### src/rtl/icarus_pipe_pkg.sv
// Shared definitions for the generic inter-stage pipeline register:
// occupancy states, per-boundary payload widths and the NOP encoding.
package icarus_pipe_pkg;

   // Occupancy of a stage register: nothing, MAIN only, MAIN plus SKID.
   typedef enum logic [1:0] {
      PIPE_EMPTY = 2'd0,
      PIPE_BUSY  = 2'd1,
      PIPE_FULL  = 2'd2
   } pipe_state_e;

   // IF/ID carries the 32-bit instruction plus the 32-bit PC.
   localparam int unsigned IFID_WIDTH  = 64;
   // ID/EX carries PC, two operands, immediate and decoded control.
   localparam int unsigned IDEX_WIDTH  = 160;
   // EX/MEM carries ALU result, store data, destination and control.
   localparam int unsigned EXMEM_WIDTH = 80;
   // MEM/WB carries the write-back value, destination and write enable.
   localparam int unsigned MEMWB_WIDTH = 40;

   // All-zero instruction word decodes as a NOP.
   localparam logic [31:0] NOP_INSTR = 32'h0000_0000;

   // Number of entries held in a given state.
   function automatic logic [1:0] occupancy_of(input pipe_state_e s);
      logic [1:0] n;
      case (s)
         PIPE_EMPTY: n = 2'd0;
         PIPE_BUSY:  n = 2'd1;
         PIPE_FULL:  n = 2'd2;
         default:    n = 2'd0;
      endcase
      return n;
   endfunction

endpackage

### src/rtl/pipe_stage_reg.sv
// Generic pipeline stage register with valid/ready handshake, flush to
// bubble, and an optional skid entry that makes In_Ready a register.
module pipe_stage_reg
   import icarus_pipe_pkg::*;
#(
   parameter int unsigned             DATA_WIDTH   = IFID_WIDTH,
   parameter logic [DATA_WIDTH-1:0]   BUBBLE_VALUE = {DATA_WIDTH{1'b0}},
   parameter bit                      SKID_EN      = 1'b1
) (
   input  logic                  Clock,
   input  logic                  Reset,
   input  logic                  Flush,
   input  logic                  In_Valid,
   output logic                  In_Ready,
   input  logic [DATA_WIDTH-1:0] In_Data,
   output logic                  Out_Valid,
   input  logic                  Out_Ready,
   output logic [DATA_WIDTH-1:0] Out_Data,
   output logic [1:0]            Occupancy
);

   pipe_state_e           state_r;
   pipe_state_e           state_nxt_s;
   logic [DATA_WIDTH-1:0] main_r;
   logic [DATA_WIDTH-1:0] main_nxt_s;
   logic [DATA_WIDTH-1:0] skid_r;
   logic [DATA_WIDTH-1:0] skid_nxt_s;
   logic                  in_fire_s;
   logic                  out_fire_s;

   // Outputs are decoded straight from the state and MAIN registers.
   assign Out_Valid = (state_r != PIPE_EMPTY);
   assign Out_Data  = main_r;
   assign Occupancy = occupancy_of(state_r);

   // An input offered during a flush is dropped, never accepted.
   assign in_fire_s  = In_Valid & In_Ready & ~Flush;
   assign out_fire_s = Out_Valid & Out_Ready;

   // Next-state and storage update; flush overrides the normal transitions.
   always_comb begin
      state_nxt_s = state_r;
      main_nxt_s  = main_r;
      skid_nxt_s  = skid_r;
      if (Flush) begin
         state_nxt_s = PIPE_EMPTY;
         main_nxt_s  = BUBBLE_VALUE;
         skid_nxt_s  = {DATA_WIDTH{1'b0}};
      end else begin
         case (state_r)
            PIPE_EMPTY: begin
               if (in_fire_s) begin
                  state_nxt_s = PIPE_BUSY;
                  main_nxt_s  = In_Data;
               end else begin
                  state_nxt_s = PIPE_EMPTY;
               end
            end
            PIPE_BUSY: begin
               if (in_fire_s && out_fire_s) begin
                  state_nxt_s = PIPE_BUSY;
                  main_nxt_s  = In_Data;
               end else if (out_fire_s) begin
                  state_nxt_s = PIPE_EMPTY;
                  main_nxt_s  = BUBBLE_VALUE;
               end else if (in_fire_s && (SKID_EN == 1'b1)) begin
                  // Downstream stalled: absorb one more beat behind MAIN.
                  state_nxt_s = PIPE_FULL;
                  skid_nxt_s  = In_Data;
               end else begin
                  state_nxt_s = PIPE_BUSY;
               end
            end
            PIPE_FULL: begin
               // In_Ready is low here, so only a drain can happen.
               if (out_fire_s) begin
                  state_nxt_s = PIPE_BUSY;
                  main_nxt_s  = skid_r;
               end else begin
                  state_nxt_s = PIPE_FULL;
               end
            end
            default: begin
               state_nxt_s = PIPE_EMPTY;
               main_nxt_s  = BUBBLE_VALUE;
            end
         endcase
      end
   end

   // State and MAIN registers with synchronous reset to the bubble.
   always_ff @(posedge Clock) begin
      if (Reset) begin
         state_r <= PIPE_EMPTY;
         main_r  <= BUBBLE_VALUE;
      end else begin
         state_r <= state_nxt_s;
         main_r  <= main_nxt_s;
      end
   end

   generate
      if (SKID_EN) begin : g_skid
         logic in_ready_r;

         // SKID entry and registered In_Ready, low only when the stage will be full.
         always_ff @(posedge Clock) begin
            if (Reset) begin
               skid_r     <= {DATA_WIDTH{1'b0}};
               in_ready_r <= 1'b1;
            end else begin
               skid_r     <= skid_nxt_s;
               in_ready_r <= (state_nxt_s != PIPE_FULL);
            end
         end

         assign In_Ready = in_ready_r;
      end else begin : g_no_skid
         // Single-entry mode: accept whenever MAIN is free or draining now.
         assign skid_r   = {DATA_WIDTH{1'b0}};
         assign In_Ready = ~Out_Valid | Out_Ready;
      end
   endgenerate

endmodule

### config.mk
export PLATFORM = asap7
export DESIGN_NAME = pipe_stage_reg
export DESIGN_NICKNAME = d
export VERILOG_FILES = /design/src/rtl/icarus_pipe_pkg.sv /design/src/rtl/pipe_stage_reg.sv
export SDC_FILE = /design/constraint.sdc
export NUM_CORES = 1
export LEC_CHECK = 0
export ABC_AREA = 1
export BUFFER_PORTS_ARGS = -buffer_cell BUFx2_ASAP7_75t_R
export CAP_MARGIN = 5
export CORE_ASPECT_RATIO = 1.5
export CORE_MARGIN = 0.5
export CORE_UTILIZATION = 53
export CORNER = BC
export CTS_CLUSTER_SIZE = 28
export DETAILED_ROUTE_END_ITERATION = 12
export GPL_TIMING_DRIVEN = 1
export PLACE_DENSITY = 0.77
export SYNTH_ARGS = -nofsm -noshare
export SYNTH_HDL_FRONTEND = slang
export SYNTH_SLANG_ARGS = --single-unit
### constraint.sdc
# times in ps, capacitances in fF
create_clock -name Clock -period 222 [get_ports Clock]
set_clock_uncertainty 5 [all_clocks]
set_input_delay 11.1 -clock Clock [delete_from_list [all_inputs] [get_ports Clock]]
set_output_delay 11.1 -clock Clock [all_outputs]
set_load 2 [all_outputs]
==> impl_metrics.env, run 1 <==
export IMPL_async_flop_share_pct=0
export IMPL_drive_gt1_share_pct=52.6
export IMPL_grt_pass1_vias=7881
export IMPL_hold_path_class="in2reg"
export IMPL_dpl_cell_area_um2=111
export IMPL_synth_simple_gate_area_share_pct=1.69
export IMPL_grtUsageTotal_pct=12.7
export IMPL_maxCapViolations=0
export IMPL_diodes=0
export IMPL_rrSetupSlack_ps=-50
export IMPL_path_max_fanout=64
export IMPL_synth_top_area_cell="DFFHQNx1"
export IMPL_cp_end_kind="flop"
export IMPL_ant_nets=0
export IMPL_p_per_area_nw_per_um2=15600
export IMPL_pwr_share_comb_pct=19.8
export IMPL_htreeDepth=4
export IMPL_switchingPower_uw=592
export IMPL_m4_length_um=202
export IMPL_slew_headroom_pct=26.6
export IMPL_slew_viol_final=0
export IMPL_die_x_um=12.2
export IMPL_synth_cell_types=18
export IMPL_core_area_um2=183
export IMPL_p_sw_share_pct=26.0
export IMPL_status="finished, violations left"
export IMPL_synth_flop_cell="DFFHQNx1"
export IMPL_num_vias=8953
export IMPL_yosys_area_share_adder_pct=0
export IMPL_fin_crit_ps=272
export IMPL_grt_max_degree=66
export IMPL_cts_tree="built"
export IMPL_worstPathRequired_ps=272
export IMPL_synth_most_common_cell="INVx1"
export IMPL_pwr_share_clk_pct=39.3
export IMPL_clkLatencyLatePin_ps=61
export IMPL_routed_wl_um=2610
export IMPL_numCtsBuffers=17
export IMPL_hold_viol_final=0
export IMPL_drc=0
export IMPL_cp_common_cell="AOI21x1"
export IMPL_rows=61
export IMPL_cp_top_family="compound AO/OA/AOI/OAI gates"
export IMPL_synth_xor_area_share_pct=0
export IMPL_syn_to_final_growth_pct=46.3
export IMPL_ctsRootBufferMaster="BUFx4"
export IMPL_first_pass_iters=4
export IMPL_critical_path_buf_inv_count=2
export IMPL_viasPerCell=6.50
export IMPL_synthCells=740
export IMPL_wl_m3_um=1490
export IMPL_fp_dieH_um=17.8
export IMPL_synth_avg_cell_area_um2=0.134
export IMPL_final_nets=1314
export IMPL_io_pins=137
export IMPL_fin_crit_sh_pct=123
export IMPL_seq_power_share_pct=40.9
export IMPL_start_util_pct=54.2
export IMPL_syn_nets=809
export IMPL_worst_ep_arrival_time_ps=323
export IMPL_synth_compound_area_share_pct=48.5
export IMPL_postLayoutCellArea_um2=145
export IMPL_worst_setup_path_type="reg2reg"
export IMPL_worst_slack_ps=-50.4
export IMPL_clock_sinks=131
export IMPL_dr_max_layer_used="M5"
export IMPL_syn_area_um2=99.3
export IMPL_max_stage_delay_ps=53
export IMPL_post_dp_hpwl_um=1340
export IMPL_synth_area_top_cells="DFFHQNx1, AOI21x1, OAI21x1, AOI211x1, OA21x2"
export IMPL_clock_path_buffers=2
export IMPL_fp_dieArea_um2=216
export IMPL_yosysSeqAreaShare_pct=38.5
export IMPL_start_kind="flop"
export IMPL_fmax_mhz=3670
export IMPL_routedWlPerCell_um=1.89
export IMPL_yosys_warnings=1
export IMPL_wirelength_m2_um=812
export IMPL_finalSetupViolCount=49
export IMPL_grt_overflow_total=0
export IMPL_holdWs_ps=8.23
export IMPL_violations="negative setup slack"
export IMPL_grt_pass1_wl_um=3590
export IMPL_vdd_ir_drop_max_mv=9.26
export IMPL_synth_comb_area_leader="compound AO/OA/AOI/OAI gates"
export IMPL_drtIter0Drc=63
export IMPL_yosys_top_cells_count="INVx1, AOI21x1, DFFHQNx1"
export IMPL_final_util_pct=79.4
export IMPL_p_int_mw=1.68
export IMPL_p_leak_nw=83.0
export IMPL_critPathSlowestCell="DFFHQNx1"
export IMPL_fillers=745
export IMPL_path_cells="NAND2x2, AOI21x1, BUFx24, AOI211x1, AOI21x1, BUFx2"
export IMPL_synth_seq_cells=131
export IMPL_gp_congestion=0.539
export IMPL_port_buffers=136
export IMPL_yosys_area_top_type_share_pct=38.5
export IMPL_worst_pin_slew_ps=235
export IMPL_clk_pin_slew_ps=11
metrics by stage:
stage	std cells	setup TNS [ps]	total power, mW	setup slack, ps
3_3_place_gp	950	0	1.23	25.0
4_1_cts	1181	0	2.18	4.65
3_5_place_dp	950	0	1.24	19.4
5_1_grt	1378	-1008	2.31	-36.0
2_1_floorplan	740	0	1.15	33.6
6_report	1378	-1534	2.27	-50.4
layout by cell type, fill, tap and decap left out, drive strengths merged, types with 2 or more instances in the layout:
cell type / count
DFFHQN: 131
INV: 142
OA21: 65
OAI21: 129
AND3: 2
AOI211: 64
BUF: 580
AOI21: 131
NAND2: 6
NOR2: 4
layout make-up:
type,instances,area [um2],area share [%]
sequential,131,38.2,26.3
clock inverter,3,0.219,0.150
timing repair buffer,553,42.7,29.4
multi-input combinational,403,50.0,34.4
clock buffer,27,4.48,3.08
inverter,139,6.18,4.25
tap,122,3.56,2.45
tightest hold or removal path, stage by stage:
cell     delay [ps]
BUFx2            15
NOR2x2           13
INVx3            19
AOI21x1           9
OA21x2           12
repair_timing:
item / 4_1_cts / 5_1_grt
endpoints found under the setup margin: 1 / 26
gates resized for setup: 3 / 1
endpoints found under the hold margin: 131 / 81
setup buffers: 1 / 2
pin swaps: 0 / 1
hold buffers: 200 / 195
flip-flops by register name (all words and copies together) (netlist names):
name	cells
In_Ready	1
state_r	2
skid_r	64
Out_Data	64
cell families after synthesis:
| group | count (synthesis) |
|---|---|
| compound gates | 389 |
| buf+inv | 206 |
| flops | 131 |
| simple gates | 14 |
layer usage:
metal | vias to the layer above | track usage (%)
M1 | 3489 | -
M2 | 4779 | 25.1
M3 | 555 | 29.6
M4 | 130 | 3.15
M5 | 0 | 3.57
M6 | 0 | 0
M7 | - | 0
power groups by stage:
stage               clock, mW  sequential (mW)  combinational, mW
CTS                     0.895            0.929              0.359
detailed placement          0            0.955              0.282
global route            0.920            0.929              0.464
floorplan                   0            0.954              0.197
global placement            0            0.955              0.279
finish                  0.892            0.929              0.449
path summary, 6_finish.rpt:
| check | start | to | depth (start not counted) |
|---|---|---|---|
| worst max-delay path | state_r[0] | Out_Data[14] | 6 |
| worst min-delay path | Flush | skid_r[58] | 5 |
| worst max register to register | state_r[0] | Out_Data[14] | 6 |
| worst min register to register | skid_r[49] | skid_r[49] | 2 |
(Power assumes the default switching activity.)
==> run 2, diff against run 1 <==
==> constraint.sdc (replaced) <==
# times in ps, capacitances in fF
create_clock -name Clock -period 222 [get_ports Clock]
set_clock_uncertainty 5 [all_clocks]
set_input_delay 55.5 -clock Clock [delete_from_list [all_inputs] [get_ports Clock]]
set_output_delay 55.5 -clock Clock [all_outputs]
set_load 2 [all_outputs]
==> impl_metrics.env, run 2 (synthesized netlist as in run 1, its figures left out) <==
export IMPL_fp_dieH_um=17.8
export IMPL_hold_path_class="in2reg"
export IMPL_grtUsageTotal_pct=11.5
export IMPL_fillers=945
export IMPL_io_pins=137
export IMPL_slew_viol_final=0
export IMPL_core_area_um2=183
export IMPL_gp_congestion=0.524
export IMPL_start_kind="flop"
export IMPL_path_max_fanout=3
export IMPL_drc=0
export IMPL_p_leak_nw=66.8
export IMPL_start_util_pct=54.2
export IMPL_min_path_cells=3
export IMPL_maxCapViolations=0
export IMPL_first_pass_iters=5
export IMPL_status="finished, final reports clean"
export IMPL_die_x_um=12.2
export IMPL_grt_max_degree=65
export IMPL_routed_wl_um=1980
export IMPL_final_common_cell="BUFx2"
export IMPL_ant_nets=0
export IMPL_fmax_mhz=4600
export IMPL_drive_gt1_share_pct=33.9
export IMPL_num_vias=6982
export IMPL_worst_r2r_cell_count=6
export IMPL_dp_cells=957
export IMPL_worst_setup_path_type="reg2out"
export IMPL_worst_pin_slew_ps=105
export IMPL_clk_pin_slew_ps=11
export IMPL_grt_pass1_wl_um=3220
export IMPL_syn_to_final_growth_pct=20.8
export IMPL_seqCellArea_um2=38.2
export IMPL_viasPerCell=6.85
export IMPL_cts_tree="built"
export IMPL_multi_input_area_um2=50.0
export IMPL_wirelength_m2_um=665
export IMPL_vdd_ir_drop_max_mv=11.2
export IMPL_diodes=0
export IMPL_grt_pass1_vias=6889
export IMPL_postLayoutCellArea_um2=120
export IMPL_numCtsBuffers=17
export IMPL_routedWlPerCell_um=1.94
export IMPL_fin_crit_sh_pct=98.0
export IMPL_clkLatencyLatePin_ps=61
export IMPL_finalSetupViolCount=0
export IMPL_p_per_area_nw_per_um2=19500
export IMPL_clock_sinks=131
export IMPL_fin_crit_ps=217
export IMPL_post_dp_hpwl_um=1400
export IMPL_cp_end_kind="output port"
export IMPL_drtIter0Drc=101
export IMPL_grt_overflow_total=0
export IMPL_fp_dieArea_um2=216
export IMPL_clock_path_buffers=2
export IMPL_slew_headroom_pct=67.2
export IMPL_final_nets=955
export IMPL_port_buffers=136
export IMPL_worst_ep_arrival_time_ps=157
export IMPL_rows=61
export IMPL_layout_cells_non_filler=1020
export IMPL_hold_viol_final=0
export IMPL_wl_m3_um=1120
export IMPL_ctsRootBufferMaster="BUFx4"
export IMPL_m4_length_um=134
export IMPL_dpl_cell_area_um2=111
export IMPL_layout_common_cells="BUFx2, INVx1, AOI21x1, DFFHQNx1, OAI21x1"
export IMPL_worstPathRequired_ps=162
export IMPL_htreeDepth=4
export IMPL_rsz0062_at_grt="true"
run 2: path summary, 6_finish.rpt:
kind | from | end | slack (ps)
max | state_r[1] | Occupancy[1] | 5
min | In_Data[39] | Out_Data[39] | 2
max reg2reg | state_r[0] | Out_Data[41] | 13
min reg2reg | Out_Data[6] | Out_Data[6] | 41
run 2: per-layer routing:
metal	GRT usage [%]	share of wire [%]	vias to the layer above
M3	26.1	57	361
M1	-	-	2772
M6	0	0	0
M4	2.82	6.8	93
M2	23.3	34	3756
M7	0	0	-
M5	3.43	3.0	0
run 2: power breakdown:
| part | switching [mW] | total (mW) | leakage, nW | internal (mW) |
|---|---|---|---|---|
| clock network | 0.369 | 1.11 | 5.76 | 0.744 |
| registers | 0.00679 | 0.928 | 21.6 | 0.921 |
| logic | 0.188 | 0.297 | 39.5 | 0.109 |
run 2: worst max-delay path: stages (launching register included):
cell	delay, ps
DFFHQNx2	51
INVx2	7
NAND2x1	13
INVx2	8
BUFx2	16
run 2: final cells by class:
class	instances	share of cell area, %
clock inverters	3	0.182
well taps	122	2.96
flip-flops and latches	131	31.8
clock buffers	28	4.89
repair buffers	194	13.3
multi-input cells	403	41.6
inverters	139	5.15
run 2: what timing repair did:
| item | CTS | global route |
|---|---|---|
| pin swaps | 1 | 2 |
| cloned | 0 | 0 |
| setup endpoints to repair | 2 | 3 |
| endpoints found under the hold margin | 1 | 25 |
| setup buffers | 3 | 3 |
| hold buffers | 1 | 25 |
| resized for setup | 2 | 2 |
run 2: stage by stage:
| stage | power [mW] | TNS (ps) | util, % | setup WS, ps | hold WS (ps) |
|---|---|---|---|---|---|
| 2_1_floorplan | 1.15 | 0 | - | 33.6 | 41.3 |
| 4_1_cts | 2.33 | -0.662 | 64.4 | -0.662 | 0.162 |
| 3_3_place_gp | 1.24 | 0 | 60.8 | 12.5 | 40.5 |
| 6_report | 2.34 | 0 | 65.5 | 4.52 | 2.30 |
| 3_5_place_dp | 1.24 | 0 | 60.8 | 11.3 | 41.1 |
| 5_1_grt | 2.38 | -1.21 | 65.5 | -1.21 | 0.000278 |
